[config.mk]
export PLATFORM = asap7
export DESIGN_NAME = strhw_msg_feeder_flat
export DESIGN_NICKNAME = d
export VERILOG_FILES = /design/src/rtl/strhw_msg_feeder_pkg.sv /design/src/rtl/strhw_msg_feeder_if.sv /design/src/rtl/strhw_msg_feeder_assembler.sv /design/src/rtl/strhw_msg_feeder.sv /design/src/flat_wrapper.sv
export SDC_FILE = /design/constraint.sdc
export NUM_CORES = 2
export LEC_CHECK = 0
export ABC_CLOCK_PERIOD_IN_PS = 310
export BUFFER_PORTS_ARGS = -buffer_cell BUFx2_ASAP7_75t_R
export CORE_AREA = 1 1 54.5 54.7
export CORNER = BC
export CTS_BUF_LIST = BUFx16f_ASAP7_75t_R
export CTS_CLUSTER_SIZE = 16
export DETAILED_ROUTE_END_ITERATION = 10
export DIE_AREA = 0 0 55.5 55.7
export PLACE_DENSITY = 0.45
export SYNTH_ARGS = -nofsm -noshare
export SYNTH_HDL_FRONTEND = slang
export SYNTH_HIERARCHICAL = 1
export SYNTH_MINIMUM_KEEP_SIZE = 0
export SYNTH_SLANG_ARGS = --single-unit
[constraint.sdc]
# times in ps, capacitances in fF
create_clock -name clk_i -period 310 [get_ports clk_i]
set_clock_uncertainty 5 [all_clocks]
set_input_delay 15.5 -clock clk_i [delete_from_list [all_inputs] [get_ports clk_i]]
set_output_delay 15.5 -clock clk_i [all_outputs]
set_load 2 [all_outputs]
[src/rtl/strhw_msg_feeder_pkg.sv]
// Shared types and constants for the Streebog message feeder: control-logic state,
// feeder FSM encoding and block/word geometry.
package strhw_msg_feeder_pkg;

    localparam int unsigned StrhwBlockBytes = 64;
    localparam int unsigned StrhwWordBytes  = 8;
    localparam int unsigned StrhwWordWidth  = 8 * StrhwWordBytes;
    localparam int unsigned StrhwBlockWidth = 8 * StrhwBlockBytes;
    localparam int unsigned StrhwLanes      = StrhwBlockBytes / StrhwWordBytes;

    typedef enum logic [1:0] {
        StateClear,
        StateBusy,
        StateReady,
        StateDone
    } state_t;

    typedef enum logic [2:0] {
        StIdle,
        StFill,
        StSend,
        StWaitAcc,
        StWaitProc,
        StEmpty,
        StOut,
        StAck
    } feeder_state_t;

    // Keep only the low 'bytes' bytes of a word; bytes past the message tail read as zero.
    function automatic logic [StrhwWordWidth-1:0] mask_word(
        input logic [StrhwWordWidth-1:0] data,
        input logic [3:0]                bytes
    );
        logic [StrhwWordWidth-1:0] m;
        m = '0;
        for (int k = 0; k < int'(StrhwWordBytes); k++) begin
            if (k < int'(bytes)) m[8*k +: 8] = 8'hff;
        end
        return data & m;
    endfunction

endpackage

[src/rtl/strhw_msg_feeder_if.sv]
// Host-side bundle of the feeder: 64-bit message word stream in, digest handshake out.
interface strhw_msg_feeder_if;
    import strhw_msg_feeder_pkg::*;

    logic [StrhwWordWidth-1:0]  s_data;
    logic [3:0]                 s_bytes;
    logic                       s_last;
    logic                       s_hash256;
    logic                       s_valid;
    logic                       s_ready;
    logic [StrhwBlockWidth-1:0] h_data;
    logic                       h_valid;
    logic                       h_ready;

    modport master (
        output s_data, s_bytes, s_last, s_hash256, s_valid, h_ready,
        input  s_ready, h_data, h_valid
    );

    modport slave (
        input  s_data, s_bytes, s_last, s_hash256, s_valid, h_ready,
        output s_ready, h_data, h_valid
    );

endinterface

[src/rtl/strhw_msg_feeder_assembler.sv]
// Packs accepted message words into the 512-bit block lanes, zeroing bytes past the tail,
// and reports the byte position the current word would close the block at.
module strhw_msg_feeder_assembler
    import strhw_msg_feeder_pkg::*;
(
    input  logic                       clk_i,
    input  logic                       rst_i,
    input  logic                       clear_i,
    input  logic                       wr_i,
    input  logic [StrhwWordWidth-1:0]  data_i,
    input  logic [3:0]                 bytes_i,
    output logic [StrhwBlockWidth-1:0] block_o,
    output logic [3:0]                 idx_o,
    output logic [6:0]                 tail_o
);

    logic [StrhwWordWidth-1:0] lane_q [StrhwLanes];
    logic [3:0]                idx_q;

    always_ff @(posedge clk_i) begin
        if (rst_i || clear_i) begin
            for (int k = 0; k < int'(StrhwLanes); k++) lane_q[k] <= '0;
            idx_q <= '0;
        end else if (wr_i && (idx_q < 4'(StrhwLanes))) begin
            lane_q[idx_q[2:0]] <= mask_word(data_i, bytes_i);
            idx_q              <= idx_q + 4'd1;
        end
    end

    always_comb begin
        block_o = '0;
        for (int k = 0; k < int'(StrhwLanes); k++) begin
            block_o[StrhwWordWidth*k +: StrhwWordWidth] = lane_q[k];
        end
    end

    assign idx_o  = idx_q;
    // Byte count of the block if the incoming word were written now.
    assign tail_o = {idx_q[2:0], 3'b000} + {3'b000, bytes_i};

endmodule

[src/rtl/strhw_msg_feeder.sv]
// Streebog message feeder: turns a host word stream into 512-bit blocks for the control
// logic, sequences trg/ack against its state, and returns the (masked) digest.
module strhw_msg_feeder
    import strhw_msg_feeder_pkg::*;
(
    input  logic                       clk_i,
    input  logic                       rst_i,
    strhw_msg_feeder_if.slave          host,
    output logic                       trg_o,
    input  state_t                     state_i,
    output logic [StrhwBlockWidth-1:0] block_o,
    output logic [5:0]                 block_size_o,
    output logic                       last_o,
    output logic                       hash_size_o,
    input  logic [StrhwBlockWidth-1:0] hash_i
);

    localparam int unsigned HalfWidth = StrhwBlockWidth / 2;

    feeder_state_t              st_q, st_d;
    logic                       last_q, last_d;
    logic [5:0]                 size_q, size_d;
    logic                       hash_size_q, hash_size_d;
    logic [StrhwBlockWidth-1:0] h_data_q, h_data_d;
    logic                       empty_pend_q, empty_pend_d;
    logic                       first_q, first_d;
    logic                       ack_done_q, ack_done_d;

    logic       accept;
    logic       closing;
    logic       clear;
    logic [3:0] idx;
    logic [6:0] tail;

    strhw_msg_feeder_assembler u_assembler (
        .clk_i   (clk_i),
        .rst_i   (rst_i),
        .clear_i (clear),
        .wr_i    (accept),
        .data_i  (host.s_data),
        .bytes_i (host.s_bytes),
        .block_o (block_o),
        .idx_o   (idx),
        .tail_o  (tail)
    );

    always_ff @(posedge clk_i) begin
        if (rst_i) begin
            st_q         <= StIdle;
            last_q       <= 1'b0;
            size_q       <= '0;
            hash_size_q  <= 1'b0;
            h_data_q     <= '0;
            empty_pend_q <= 1'b0;
            first_q      <= 1'b0;
            ack_done_q   <= 1'b0;
        end else begin
            st_q         <= st_d;
            last_q       <= last_d;
            size_q       <= size_d;
            hash_size_q  <= hash_size_d;
            h_data_q     <= h_data_d;
            empty_pend_q <= empty_pend_d;
            first_q      <= first_d;
            ack_done_q   <= ack_done_d;
        end
    end

    always_comb begin
        st_d         = st_q;
        last_d       = last_q;
        size_d       = size_q;
        hash_size_d  = hash_size_q;
        h_data_d     = h_data_q;
        empty_pend_d = empty_pend_q;
        first_d      = first_q;
        ack_done_d   = ack_done_q;
        clear        = 1'b0;
        accept       = (st_q == StFill) && host.s_valid;
        // A short word closes the block even without s_last (malformed input).
        closing      = host.s_last || (host.s_bytes != 4'd8);

        unique case (st_q)
            StIdle: begin
                clear   = 1'b1;
                first_d = 1'b1;
                if (state_i == StateClear) st_d = StFill;
            end
            StFill: begin
                if (accept) begin
                    first_d = 1'b0;
                    if (first_q) hash_size_d = host.s_hash256;
                    if (closing) begin
                        st_d = StSend;
                        if (tail == 7'd64) begin
                            size_d       = '0;
                            last_d       = 1'b0;
                            empty_pend_d = 1'b1;
                        end else begin
                            size_d = tail[5:0];
                            last_d = 1'b1;
                        end
                    end else if (idx == 4'd7) begin
                        st_d   = StSend;
                        size_d = '0;
                        last_d = 1'b0;
                    end
                end
            end
            StSend: st_d = StWaitAcc;
            StWaitAcc: begin
                if (state_i == StateBusy || state_i == StateDone) st_d = StWaitProc;
            end
            StWaitProc: begin
                if (state_i == StateDone) begin
                    h_data_d = hash_size_q ? {{HalfWidth{1'b0}}, hash_i[HalfWidth-1:0]} : hash_i;
                    st_d     = StOut;
                end else if (state_i == StateReady && !last_q) begin
                    clear = 1'b1;
                    st_d  = empty_pend_q ? StEmpty : StFill;
                end
            end
            StEmpty: begin
                size_d       = '0;
                last_d       = 1'b1;
                empty_pend_d = 1'b0;
                st_d         = StSend;
            end
            StOut: begin
                ack_done_d = 1'b0;
                if (host.h_ready) st_d = StAck;
            end
            StAck: begin
                ack_done_d = 1'b1;
                if (ack_done_q && state_i == StateClear) st_d = StIdle;
            end
            default: st_d = StIdle;
        endcase
    end

    assign host.s_ready = (st_q == StFill);
    assign host.h_valid = (st_q == StOut);
    assign host.h_data  = h_data_q;
    assign trg_o        = (st_q == StSend) || ((st_q == StAck) && !ack_done_q);
    assign block_size_o = size_q;
    assign last_o       = last_q;
    assign hash_size_o  = hash_size_q;

endmodule
[src/flat_wrapper.sv]
// flat-port wrapper written by rule: the top's interface ports become plain ports
module strhw_msg_feeder_flat import strhw_msg_feeder_pkg::*;
  (clk_i, rst_i, trg_o, state_i, block_o, block_size_o, last_o, hash_size_o, hash_i, host_s_data, host_s_bytes, host_s_last, host_s_hash256, host_s_valid, host_h_ready, host_s_ready, host_h_data, host_h_valid);
  strhw_msg_feeder_if host_i ();
  input  logic clk_i;
  input  logic rst_i;
  output logic trg_o;
  input  state_t state_i;
  output logic [StrhwBlockWidth-1:0] block_o;
  output logic [5:0] block_size_o;
  output logic last_o;
  output logic hash_size_o;
  input  logic [StrhwBlockWidth-1:0] hash_i;
  input wire logic [$bits(host_i.s_data)-1:0] host_s_data;
  input wire logic [$bits(host_i.s_bytes)-1:0] host_s_bytes;
  input wire logic [$bits(host_i.s_last)-1:0] host_s_last;
  input wire logic [$bits(host_i.s_hash256)-1:0] host_s_hash256;
  input wire logic [$bits(host_i.s_valid)-1:0] host_s_valid;
  input wire logic [$bits(host_i.h_ready)-1:0] host_h_ready;
  output wire logic [$bits(host_i.s_ready)-1:0] host_s_ready;
  output wire logic [$bits(host_i.h_data)-1:0] host_h_data;
  output wire logic [$bits(host_i.h_valid)-1:0] host_h_valid;
  assign host_i.s_data = host_s_data;
  assign host_i.s_bytes = host_s_bytes;
  assign host_i.s_last = host_s_last;
  assign host_i.s_hash256 = host_s_hash256;
  assign host_i.s_valid = host_s_valid;
  assign host_i.h_ready = host_h_ready;
  assign host_s_ready = host_i.s_ready;
  assign host_h_data = host_i.h_data;
  assign host_h_valid = host_i.h_valid;
  strhw_msg_feeder u_core (.clk_i(clk_i), .rst_i(rst_i), .host(host_i), .trg_o(trg_o), .state_i(state_i), .block_o(block_o), .block_size_o(block_size_o), .last_o(last_o), .hash_size_o(hash_size_o), .hash_i(hash_i));
endmodule
[asap7_excerpts/config.mk]
# Excerpt of asap7/config.mk
# A value set with ?= is a default, which the design's own settings replace.
export DONT_USE_CELLS          = *x1p*_ASAP7* *xp*_ASAP7*
export DONT_USE_CELLS          += SDF* ICG*
export IO_PLACER_H             ?= M4
export IO_PLACER_V             ?= M5
export MIN_ROUTING_LAYER       ?= M2
export MIN_CLK_ROUTING_LAYER   ?= M4
export MAX_ROUTING_LAYER       ?= M7
[asap7_excerpts/tech.lef]
# Excerpt of asap7/lef/asap7_tech_1x_201209.lef
LAYER M1
  TYPE ROUTING ;
  DIRECTION VERTICAL ;
  PITCH 0.036 ;
  WIDTH 0.018 ;
END M1
LAYER M2
  TYPE ROUTING ;
  DIRECTION HORIZONTAL ;
  WIDTH 0.018 ;
  PITCH 0.045 0.036 ;
END M2
LAYER M3
  TYPE ROUTING ;
  DIRECTION VERTICAL ;
  PITCH 0.036 ;
  WIDTH 0.018 ;
END M3
LAYER M4
  TYPE ROUTING ;
  DIRECTION HORIZONTAL ;
  PITCH 0.048 ;
  WIDTH 0.024 ;
END M4
LAYER M5
  TYPE ROUTING ;
  DIRECTION VERTICAL ;
  PITCH 0.048 ;
  WIDTH 0.024 ;
END M5
LAYER M6
  TYPE ROUTING ;
  DIRECTION HORIZONTAL ;
  PITCH 0.064 ;
  WIDTH 0.032 ;
END M6
LAYER M7
  TYPE ROUTING ;
  DIRECTION VERTICAL ;
  PITCH 0.064 ;
  WIDTH 0.032 ;
  TYPE ROUTING ;
  DIRECTION VERTICAL ;
END M7
# Excerpt of asap7/lef/asap7sc7p5t_28_R_1x_220121a.lef
SITE asap7sc7p5t
  CLASS CORE ;
  SIZE 0.054 BY 0.270 ;
END asap7sc7p5t
[asap7_excerpts/setRC.tcl]
# Excerpt of asap7/setRC.tcl
# kohm/um and fF/um, for estimates until the routed wires are extracted.
set_layer_rc -layer M2 -resistance 4.62311E-02 -capacitance 1.84542E-01
set_layer_rc -layer M3 -resistance 3.63251E-02 -capacitance 1.53955E-01
set_layer_rc -layer M4 -resistance 2.03083E-02 -capacitance 1.89434E-01
set_layer_rc -layer M5 -resistance 1.93005E-02 -capacitance 1.71593E-01
set_layer_rc -layer M6 -resistance 1.18619E-02 -capacitance 1.76146E-01
set_layer_rc -layer M7 -resistance 1.25311E-02 -capacitance 1.47030E-01
set_wire_rc -signal -resistance 3.23151E-02 -capacitance 1.73323E-01
set_wire_rc -clock -resistance 5.13971E-02 -capacitance 1.44549E-01
[asap7_excerpts/cells.lib]
/* An excerpt, not the whole library; the values are those that the flow read. Cells: for some kinds
   of gate, the type with the most instances after synthesis. It also covers part of the worst setup
   path after layout. Some of that path's arcs have their delay table, in full. Where several tables
   fit an arc's edges, the slowest sets its delay; tables that set no delay on this path are left
   out. Further tables are examples, with their first few index points only. Units and nominal
   conditions, the same in each file, are given once. Other cells, attributes and tables are
   omitted. */
/* asap7/lib/NLDM/asap7sc7p5t_INVBUF_RVT_FF_nldm_220122.lib.gz */
library (asap7sc7p5t_INVBUF_RVT_FF_nldm_211120) {
  delay_model : table_lookup;
  capacitive_load_unit (1,ff);
  leakage_power_unit : "1pW";
  time_unit : "1ps";
  voltage_unit : "1V";
  input_threshold_pct_fall : 50;
  input_threshold_pct_rise : 50;
  nom_temperature : 0;
  nom_voltage : 0.77;
  output_threshold_pct_fall : 50;
  output_threshold_pct_rise : 50;
  slew_lower_threshold_pct_fall : 10;
  slew_lower_threshold_pct_rise : 10;
  slew_upper_threshold_pct_fall : 90;
  slew_upper_threshold_pct_rise : 90;
  operating_conditions (PVT_0P77V_0C) {
    process : 1;
    temperature : 0;
    voltage : 0.77;
  }
  lu_table_template (delay_template_7x7_x1) {
    variable_1 : input_net_transition;
    variable_2 : total_output_net_capacitance;
  }
  cell (BUFx3_ASAP7_75t_R) {
    area : 0.08748;
    pin (Y) {
      direction : output;
      function : "A";
      max_capacitance : 92.16;
      timing () {
        related_pin : "A";
        timing_sense : positive_unate;
        timing_type : combinational;
        cell_rise (delay_template_7x7_x1) {
          index_1 ("5, 10, 20, 40, 80, 160, 320");
          index_2 ("1.44, 2.88, 5.76, 11.52, 23.04, 46.08, 92.16");
          values ( \
            "11.5991, 13.2707, 16.1685, 21.4832, 31.7658, 52.1587, 92.8633", \
            "13.1278, 14.7776, 17.6644, 22.9715, 33.2555, 53.6453, 94.3518", \
            "15.8255, 17.495, 20.3944, 25.6585, 35.9459, 56.3511, 97.0527", \
            "19.397, 21.1285, 24.0605, 29.4169, 39.6587, 60.0748, 100.767", \
            "24.01, 25.8579, 28.8689, 34.2457, 44.549, 64.9698, 105.804", \
            "29.7434, 31.8028, 35.0564, 40.4207, 50.6544, 71.1613, 111.883", \
            "36.184, 38.5544, 42.1955, 48.0169, 58.3653, 78.6883, 119.356" \
          );
        }
      }
    }
    pin (A) {
      direction : input;
      capacitance : 0.693513;
    }
  }
  cell (INVx1_ASAP7_75t_R) {
    area : 0.04374;
    leakage_power () {
      value : 32.6162;
    }
    pin (Y) {
      direction : output;
      function : "!A";
      max_capacitance : 46.08;
    }
    pin (A) {
      direction : input;
      capacitance : 0.683716;
    }
  }
}
/* asap7/lib/NLDM/asap7sc7p5t_OA_RVT_FF_nldm_211120.lib.gz */
library (asap7sc7p5t_OA_RVT_FF_nldm_211120) {
  lu_table_template (delay_template_7x7_x1) {
    variable_1 : input_net_transition;
    variable_2 : total_output_net_capacitance;
  }
  cell (OA211x2_ASAP7_75t_R) {
    area : 0.11664;
    leakage_power () {
      value : 109.87;
    }
    pin (Y) {
      direction : output;
      function : "(A1 * B * C) + (A2 * B * C)";
      max_capacitance : 92.16;
      timing () {
        related_pin : "B";
        timing_sense : positive_unate;
        timing_type : combinational;
        when : "(A1 * A2 * C)";
        cell_fall (delay_template_7x7_x1) {
          index_1 ("5, 10, 20, 40, 80, 160, 320");
          index_2 ("1.44, 2.88, 5.76, 11.52, 23.04, 46.08, 92.16");
          values ( \
            "25.5709, 28.4498, 33.0229, 40.6906, 54.6497, 81.6411, 135.344", \
            "27.1545, 30.0301, 34.6137, 42.2793, 56.2518, 83.2508, 136.919", \
            "30.2822, 33.1619, 37.7473, 45.4664, 59.4371, 86.4662, 140.152", \
            "37.2423, 40.0897, 44.6696, 52.339, 66.1468, 93.1346, 146.809", \
            "48.6831, 51.7503, 56.5542, 64.3494, 78.3568, 105.297, 158.872", \
            "65.2794, 68.6959, 73.9071, 82.1731, 96.3258, 123.216, 176.919", \
            "90.0987, 93.9446, 99.7867, 108.586, 123.282, 150.49, 204.032" \
          );
        }
      }
    }
    pin (A1) {
      direction : input;
      capacitance : 0.541166;
    }
    pin (A2) {
      direction : input;
      capacitance : 0.570419;
    }
    pin (B) {
      direction : input;
      capacitance : 0.437017;
    }
    pin (C) {
      direction : input;
      capacitance : 0.447261;
    }
  }
}
/* asap7/lib/NLDM/asap7sc7p5t_SIMPLE_RVT_FF_nldm_211120.lib.gz */
library (asap7sc7p5t_SIMPLE_RVT_FF_nldm_250407) {
  lu_table_template (delay_template_7x7) {
    variable_1 : input_net_transition;
    variable_2 : total_output_net_capacitance;
  }
  cell (AND3x1_ASAP7_75t_R) {
    area : 0.08748;
    cell_leakage_power : 64.4823;
    leakage_power () {
      value : 64.4823;
    }
    pin (Y) {
      direction : output;
      function : "(A * B * C)";
      max_capacitance : 46.08;
    }
    pin (A) {
      direction : input;
      capacitance : 0.653322;
    }
    pin (B) {
      direction : input;
      capacitance : 0.612447;
    }
    pin (C) {
      direction : input;
      capacitance : 0.645417;
    }
  }
  cell (OR2x2_ASAP7_75t_R) {
    area : 0.08748;
    pin (Y) {
      direction : output;
      function : "(A) + (B)";
      max_capacitance : 92.16;
      timing () {
        related_pin : "B";
        timing_sense : positive_unate;
        timing_type : combinational;
        cell_fall (delay_template_7x7) {
          index_1 ("5, 10, 20, 40, 80, 160, 320");
          index_2 ("1.44, 2.88, 5.76, 11.52, 23.04, 46.08, 92.16");
          values ( \
            "16.225, 18.6723, 22.7741, 29.9902, 43.6245, 70.4818, 124.008", \
            "17.7157, 20.1673, 24.2669, 31.485, 45.1278, 71.9987, 125.53", \
            "20.7449, 23.1828, 27.2918, 34.5244, 48.1613, 75.0262, 128.562", \
            "25.3558, 27.8826, 32.067, 39.4018, 53.0628, 79.912, 133.431", \
            "31.7211, 34.3749, 38.662, 46.0449, 59.873, 86.7579, 140.292", \
            "40.5492, 43.4688, 47.965, 55.4839, 69.2089, 96.2105, 149.902", \
            "53.1257, 56.3535, 61.3534, 69.1992, 83.0302, 109.82, 163.451" \
          );
        }
      }
    }
    pin (A) {
      direction : input;
      capacitance : 0.574119;
    }
    pin (B) {
      direction : input;
      capacitance : 0.572042;
    }
  }
}
/* asap7/lib/NLDM/asap7sc7p5t_SEQ_RVT_FF_nldm_220123.lib */
library (asap7sc7p5t_SEQ_RVT_FF_nldm_220123) {
  power_lut_template (passive_power_template_7x1) {
    variable_1 : input_transition_time;
  }
  cell (DFFHQNx1_ASAP7_75t_R) {
    area : 0.2916;
    leakage_power () {
      value : 150.698;
    }
    pin (QN) {
      direction : output;
      function : "IQN";
      max_capacitance : 46.08;
    }
    pin (CLK) {
      direction : input;
      capacitance : 0.52201;
      internal_power () {
        when : "(!D * !QN)";
        fall_power (passive_power_template_7x1) {
          index_1 ("5, 10, 20");
          values ( \
            "0.729938, 0.724046, 0.718802" \
          );
        }
      }
    }
    pin (D) {
      direction : input;
      capacitance : 0.62135;
    }
    ff (IQN,IQNN) {
      clocked_on : "CLK";
      next_state : "!D";
    }
  }
}
* Word level (Yosys, flattened, before mapping)
Memory sizes are Yosys's and may differ from the RTL's.
Cells that the tools add are included.
** Word-level totals
- Register bits :: 530
- Bits in writable memories :: 512
- Input bits :: 588
- Memories kept :: 1
- Latch bits :: 0
- ROM bits :: 0
** Memory list
- u_core.u_assembler.lane_q :: depth 8, width 64, rd ports 8, clocked after memory_dff 0, wr ports 8, RTL line strhw_msg_feeder_assembler.sv:17 : logic [StrhwWordWidth-1:0] lane_q [StrhwLanes];
** Operators by class
- Bitwise logic cells :: 1
- Eq/ne operators :: 22
- Divide/modulo/power cells :: 0
- Muxes and demuxes :: 64
- Multipliers :: 0
- Add/subtract/negate cells :: 2
- Magnitude comparators :: 9
- Shift operators :: 0
- Reduce and logical (&&, ||, !) cells :: 23
** Operators by type and width (number)
- $mux W512 :: 1
- $mux W8 :: 24
- $and A64 B64 Y64 :: 1
- $mux W64 :: 1
- $reduce_or A64 Y1 :: 1
- $mux W3 :: 11
- $mux W6 :: 4
- $pmux W3 S8 :: 1
- $lt A3 B4 Y1 const A :: 4
- $mux W1 :: 16
- $eq A3 B3 Y1 const B :: 4
- $ne A2 B1 Y1 const B :: 6
- $pmux W6 S2 :: 1
- $pmux W1 S2 :: 5
- $lt A1 B4 Y1 const A :: 2
- $lt A2 B4 Y1 const A :: 2
- $add A6 B4 Y7 :: 1
- $eq A7 B7 Y1 const B :: 1
- $reduce_and A7 Y1 :: 1
- $eq A3 B2 Y1 const B :: 2
- $ne A3 B1 Y1 const B :: 2
- $reduce_and A3 Y1 :: 2
- $reduce_bool A2 Y1 :: 3
- $logic_and A1 B1 Y1 :: 5
- 14 further kinds :: 20

* Longest topological paths before layout
- Word-level depth :: 10
- Mapped depth :: 12
- Mapped depth without buffers :: 8

* By module
The synthesis kept the hierarchy.
** Modules (own cells, without submodules)
- strhw_msg_feeder :: area an instance 328.342 sq um, cells an instance 2629, instances 1, sequential area each 153.382 sq um
- strhw_msg_feeder_assembler :: area an instance 305.130 sq um, cells an instance 2451, instances 1, sequential area each 150.466 sq um

* Worst setup path after synthesis
OpenSTA, ideal clock, no wires.
- Kind :: flip-flop to flip-flop
- Start :: register u_core.st_q[1]
- End :: memory u_core/u_assembler/lane_q[5][16] (netlist name)
- Clock period less this slack :: 264.1 ps
- Data required time :: 289.8 ps
- Buffers on the path :: 3
- Data arrival time :: 243.9 ps
- Stages on the path, launching flop included :: 12
- Library setup time :: 15.2 ps
- Slack :: 45.9 ps
- Path through :: DFFHQNx1 BUFx3 NAND2x1 OR2x2 INVx1 AND2x2 AND2x4 AND4x1 BUFx2 BUFx2 AND3x1 AO21x1
** RTL lines
- from (decl) :: RTL line strhw_msg_feeder.sv:20 : feeder_state_t st_q, st_d;
- from (signal assigned) :: RTL line strhw_msg_feeder.sv:49 : st_q <= StIdle;
- from (signal assigned) :: RTL line strhw_msg_feeder.sv:58 : st_q <= st_d;
- to (decl) :: RTL line strhw_msg_feeder_assembler.sv:17

* Worst setup path in the final report
- Start :: register u_core.st_q[0]
- End :: register u_core.h_data_q[195], in the netlist u_core/host.h_data[195]
** Between the ends
- Longest elaborated chain between the ends :: 2
** RTL lines
- $eq A3 B3 Y1 :: RTL line strhw_msg_feeder.sv:83 : unique case (st_q)
- $reduce_and A2 Y1 (no source line)
- to (signal assigned) :: RTL line strhw_msg_feeder.sv:62 : h_data_q <= h_data_d;
- to (decl) :: RTL line strhw_msg_feeder.sv:24 : logic [StrhwBlockWidth-1:0] h_data_q, h_data_d;
Every way passes these cells.
A chain may end at the register's enable or synchronous reset.

* Cells and area after synthesis, for the excerpt's cell types
** Instances and area
- INVx1 :: number 1056, area 46.189 sq um
- DFFHQNx1 :: number 1042, area 303.847 sq um
- AND3x1 :: number 562, area 49.164 sq um
- OA211x2 :: number 460, area 53.654 sq um
- OR2x2 :: number 264, area 23.095 sq um
- BUFx3 :: number 55, area 4.811 sq um
- types not in the excerpt (36) :: number 1641, area 152.711 sq um
- all cells :: number 5080, area 633.472 sq um

* Cell delays on the worst setup path of the routed design
Loads are pin plus wire capacitance. Wire resistance can move a delay away from a plain table lookup.
** Start of the path
- Kind :: flip-flop to flip-flop
- Launch clock arrival :: 82.8 ps
** Arcs
- DFFHQNx1 :: arc CLK to QN, transitions rise to rise, input wire delay 0.0 ps, slew at the input 12.2 ps, load 1.44 fF, arc delay 39.2 ps, output arrival 122.0 ps
- BUFx3 :: arc A to Y, transitions rise to rise, input wire delay 0.1 ps, slew at the input 17.2 ps, load 13.32 fF, arc delay 25.3 ps, output arrival 147.4 ps
- NAND2x1 :: arc A to Y, transitions rise to fall, input wire delay 2.7 ps, slew at the input 32.6 ps, load 1.27 fF, arc delay 10.2 ps, output arrival 160.3 ps
- OR3x4 :: arc B to Y, transitions fall to fall, input wire delay 0.1 ps, slew at the input 12.7 ps, load 14.29 fF, arc delay 40.8 ps, output arrival 201.1 ps
- BUFx3 :: arc A to Y, transitions fall to fall, input wire delay 10.0 ps, slew at the input 45.9 ps, load 41.75 fF, arc delay 38.2 ps, output arrival 249.3 ps
- OR2x2 :: arc B to Y, transitions fall to fall, input wire delay 32.6 ps, slew at the input 124.6 ps, load 1.63 fF, arc delay 37.0 ps, output arrival 318.9 ps
- BUFx2 :: arc A to Y, transitions fall to fall, input wire delay 0.3 ps, slew at the input 12.0 ps, load 1.54 fF, arc delay 15.7 ps, output arrival 334.9 ps
- OA211x2 :: arc B to Y, transitions fall to fall, input wire delay 0.4 ps, slew at the input 7.5 ps, load 0.76 fF, arc delay 25.0 ps, output arrival 360.3 ps
- BUFx2 :: arc A to Y, transitions fall to fall, input wire delay 0.1 ps, slew at the input 11.5 ps, load 0.81 fF, arc delay 14.5 ps, output arrival 374.9 ps
** End of the path
- Data arrival time :: 375.0 ps
- Data required time :: 382.2 ps
- Slack :: 7.3 ps

==> impl_metrics.toml <==
[critical_path]
crit_type = "register to register"
path_max_fanout = 55
crit_path_cell_trace = "BUFx3, NAND2x1, OR3x4, BUFx3, OR2x2, BUFx2, OA211x2, BUFx2"
critical_path.slowest_cell = "OR3x4"
worstPathRequired_ps = 382
ff2ff_setup_slack_ps = 7
worstRegToRegCells = 8
worst_ep_arrival_time_ps = 375
startpoint_type = "register"
end_kind = "register"
reg2reg_from = "u_core/st_q[0]"
r2r-end = "u_core/host.h_data[195]"
slowest_delay_ps = 41

[global_routing]
grtUsagem3_pct = 21.56
grt_use_total_pct = 11.32
grt.overflow.total = 0
grt.busiest_layer = "M2"
m2_usage_pct = 22.66
gr-usage-m4_pct = 7.553
grt_pass1_wl_microns = 40540
grt_pass1_vias = 52870
grt_max_degree = 87

[timing]
slew_headroom_pct = 48.08
min_period_ps = 302.7
period_share_pct = 97.65
final-max-slew-violation-count = 0
fin_ws_ps = 7.270
worst_slew_pin_slew_ps = 166.1
finalSetupTns_ps = 0
finalSetupViolations = 0
hold_violations = 0
fmax_mhz = 3303
rsz0062_at_grt = "no"

[cts]
cts_hold_buf = 1428
clk_pin_slew_ps = 12
postCtsSetupBuffers = 0
cts.repair.resized = 0
tritoncts = "done"
ctsHtreeMaxLevel = 3
clock_path_buffers = 4
cts-root-buf = "BUFx16f"
cts.sinks = 1042
cts_inserted_buffers = 79
clk_latency_ps = 85

[placed_design]
io_buffers = 1622
hpwl_microns = 23840
dp_slack_ps = 38.76
place.gp.congestion = 0.6137

[detailed_routing]
drc = 0
vias = 64580
dr.pass1.iters = 5
vias_per_cell = 6.644
wl_microns = 31780
avgRoutedWirePerCell_microns = 3.270
ant_nets = 0
drt_iter0_markers = 1344

[yosys]
synth_seq_cells = 1042
synth_area_sq_um = 633.5
async_reset_ff_share_pct = 0
yosys_most_used_dff = "DFFHQNx1"
ys_warn_count = 34
syn_nets = 5668
ys_types = 42
seq_area_frac_synth_pct = 47.97
synth_cells = 5080
avgSynthCellArea_sq_um = 0.1247

[floorplanning]
pin_count = 1623
die_h_microns = 55.70
core_area_sq_um = 2858
core.rowCount = 198
die_x_microns = 55.50
start_util_pct = 22.17
die_area_sq_um = 3091

[final_layout]
nNetsFinal = 9706
areaGrowthSynthToFinish_pct = 52.38
num_antenna_cells = 0
drive_gt1_share_pct = 63.81

[worst_hold_path]
hold_start = "hash_i[244]"
hold_class = "input pin to register"
hold_path_end = "u_core/host.h_data[244]"
holdPathStages = 6

[power]
power_density_nw_per_um2 = 13950
ir_drop_v = 0.006246
leakage_nw = 711.5

[flow_run]
cap_violations = 0

[status]
outcome = "finished clean"
## how the worst max path moves through the flow
| stage | to | startpoint | cells after the start |
|---|---|---|---|
| after floorplan | u_core/u_assembler/lane_q[5][16] | u_core/st_q[1] | 11 |
| after global placement | u_core/u_assembler/lane_q[5][19] | u_core/st_q[0] | 9 |
| after detailed placement | u_core/u_assembler/lane_q[6][22] | u_core/st_q[0] | 9 |
| after CTS | u_core/u_assembler/lane_q[5][17] | u_core/st_q[1] | 11 |
| after global routing | u_core/host.h_data[129] | u_core/st_q[1] | 9 |
| final | u_core/host.h_data[195] | u_core/st_q[0] | 8 |
## critical path: cells and delay by family, from the launching register on
kind	cells	cell delay [ps]
AOI/OAI and AO/OA	1	25
buffers and inverters	4	94
and+or+nand+nor	3	88
DFF	1	39
## metal layers
layer,vias up,routed length [microns],part of all wire (%)
M6,0,1,0.0031
M2,34610,11360,36
M1,24210,-,-
M5,16,1799,5.7
M4,1019,4212,13
M3,4721,14410,45
M7,-,0,0
## placed cells by master (no fill, tap or decap), types with 75 or more instances in the layout
master       n
OA211x2    460
BUFx3       89
AND3x1     562
OA21x2     267
AND2x2     300
OR2x2      264
INVx1     1056
OR3x1       75
DFFHQNx1  1041
AO21x1     433
BUFx16f     81
BUFx2     4219
NAND2x1     84
## registers in the layout (all words and copies together), names as in the netlist
| signal | cells |
|---|---|
| u_core/hash_size_o | 1 |
| u_core/st_q | 3 |
| u_core/ack_done_q | 1 |
| u_core/first_q | 1 |
| u_core/last_o | 1 |
| u_core/u_assembler/lane_q | 512 |
| u_core/host.h_data | 512 |
| u_core/empty_pend_q | 1 |
| u_core/u_assembler/idx_o | 4 |
| u_core/block_size_o | 6 |
## Yosys cell counts (9+ instances only)
| master | count | area (sq um) |
|---|---|---|
| INVx1 | 1056 | 46.19 |
| DFFHQNx1 | 1042 | 303.8 |
| AND3x1 | 562 | 49.16 |
| OA211x2 | 460 | 53.65 |
| AO21x1 | 433 | 37.88 |
| AND2x2 | 300 | 26.24 |
| BUFx2 | 280 | 20.41 |
| OA21x2 | 267 | 27.25 |
| OR2x2 | 264 | 23.09 |
| NAND2x1 | 86 | 7.523 |
| OR3x1 | 76 | 6.648 |
| BUFx6f | 58 | 8.456 |
| BUFx3 | 55 | 4.811 |
| NAND2x2 | 30 | 4.374 |
| AO21x2 | 21 | 2.143 |
| OAI21x1 | 20 | 2.333 |
| AND4x1 | 12 | 1.225 |
| BUFx4f | 9 | 1.050 |
| NOR2x1 | 9 | 0.7873 |
## where the power goes
part / internal, W / total [W] / leakage, nW / switching, W
clock network: 0.00239 / 0.00440 / 26.9 / 0.00201
registers: 0.00548 / 0.00555 / 172 / 0.0000733
logic: 0.00160 / 0.00352 / 513 / 0.00192
## logic make-up (layout without fill, tap and decap cells)
| logic type | Yosys count | in the layout | share of synthesized area (%) |
|---|---|---|---|
| compound gates | 1210 | 1210 | 19.70 |
| xor+xnor | 2 | 2 | 0.05064 |
| buf+inv | 1469 | 5513 | 13.08 |
| flops | 1042 | 1042 | 47.97 |
| simple gates | 1357 | 1357 | 19.20 |
## metrics by stage
step	hold WS, ps	power [W]	cell area, sq um	std cells	util [%]
after floorplan	5.765	0.007630	633.5	5080	-
after global placement	36.29	0.008370	749.2	7036	26.21
after detailed placement	35.76	0.008370	749.2	7036	26.21
after CTS	-56.75	0.01308	880.0	8551	30.79
after global routing	-1.156	0.01378	965.3	9720	33.77
final	4.634	0.01347	965.3	9720	33.77
## layout make-up
type	instances	area [sq um]
Tap cell	596	17.38
Timing Repair Buffer	4365	323.7
Multi-Input combinational cell	2569	247.0
Inverter	1061	46.58
Clock inverter	6	0.7582
Clock buffer	81	25.98
Fill cell	13880	1893
Sequential cell	1042	303.9
Power figures use the tool's default switching activity.
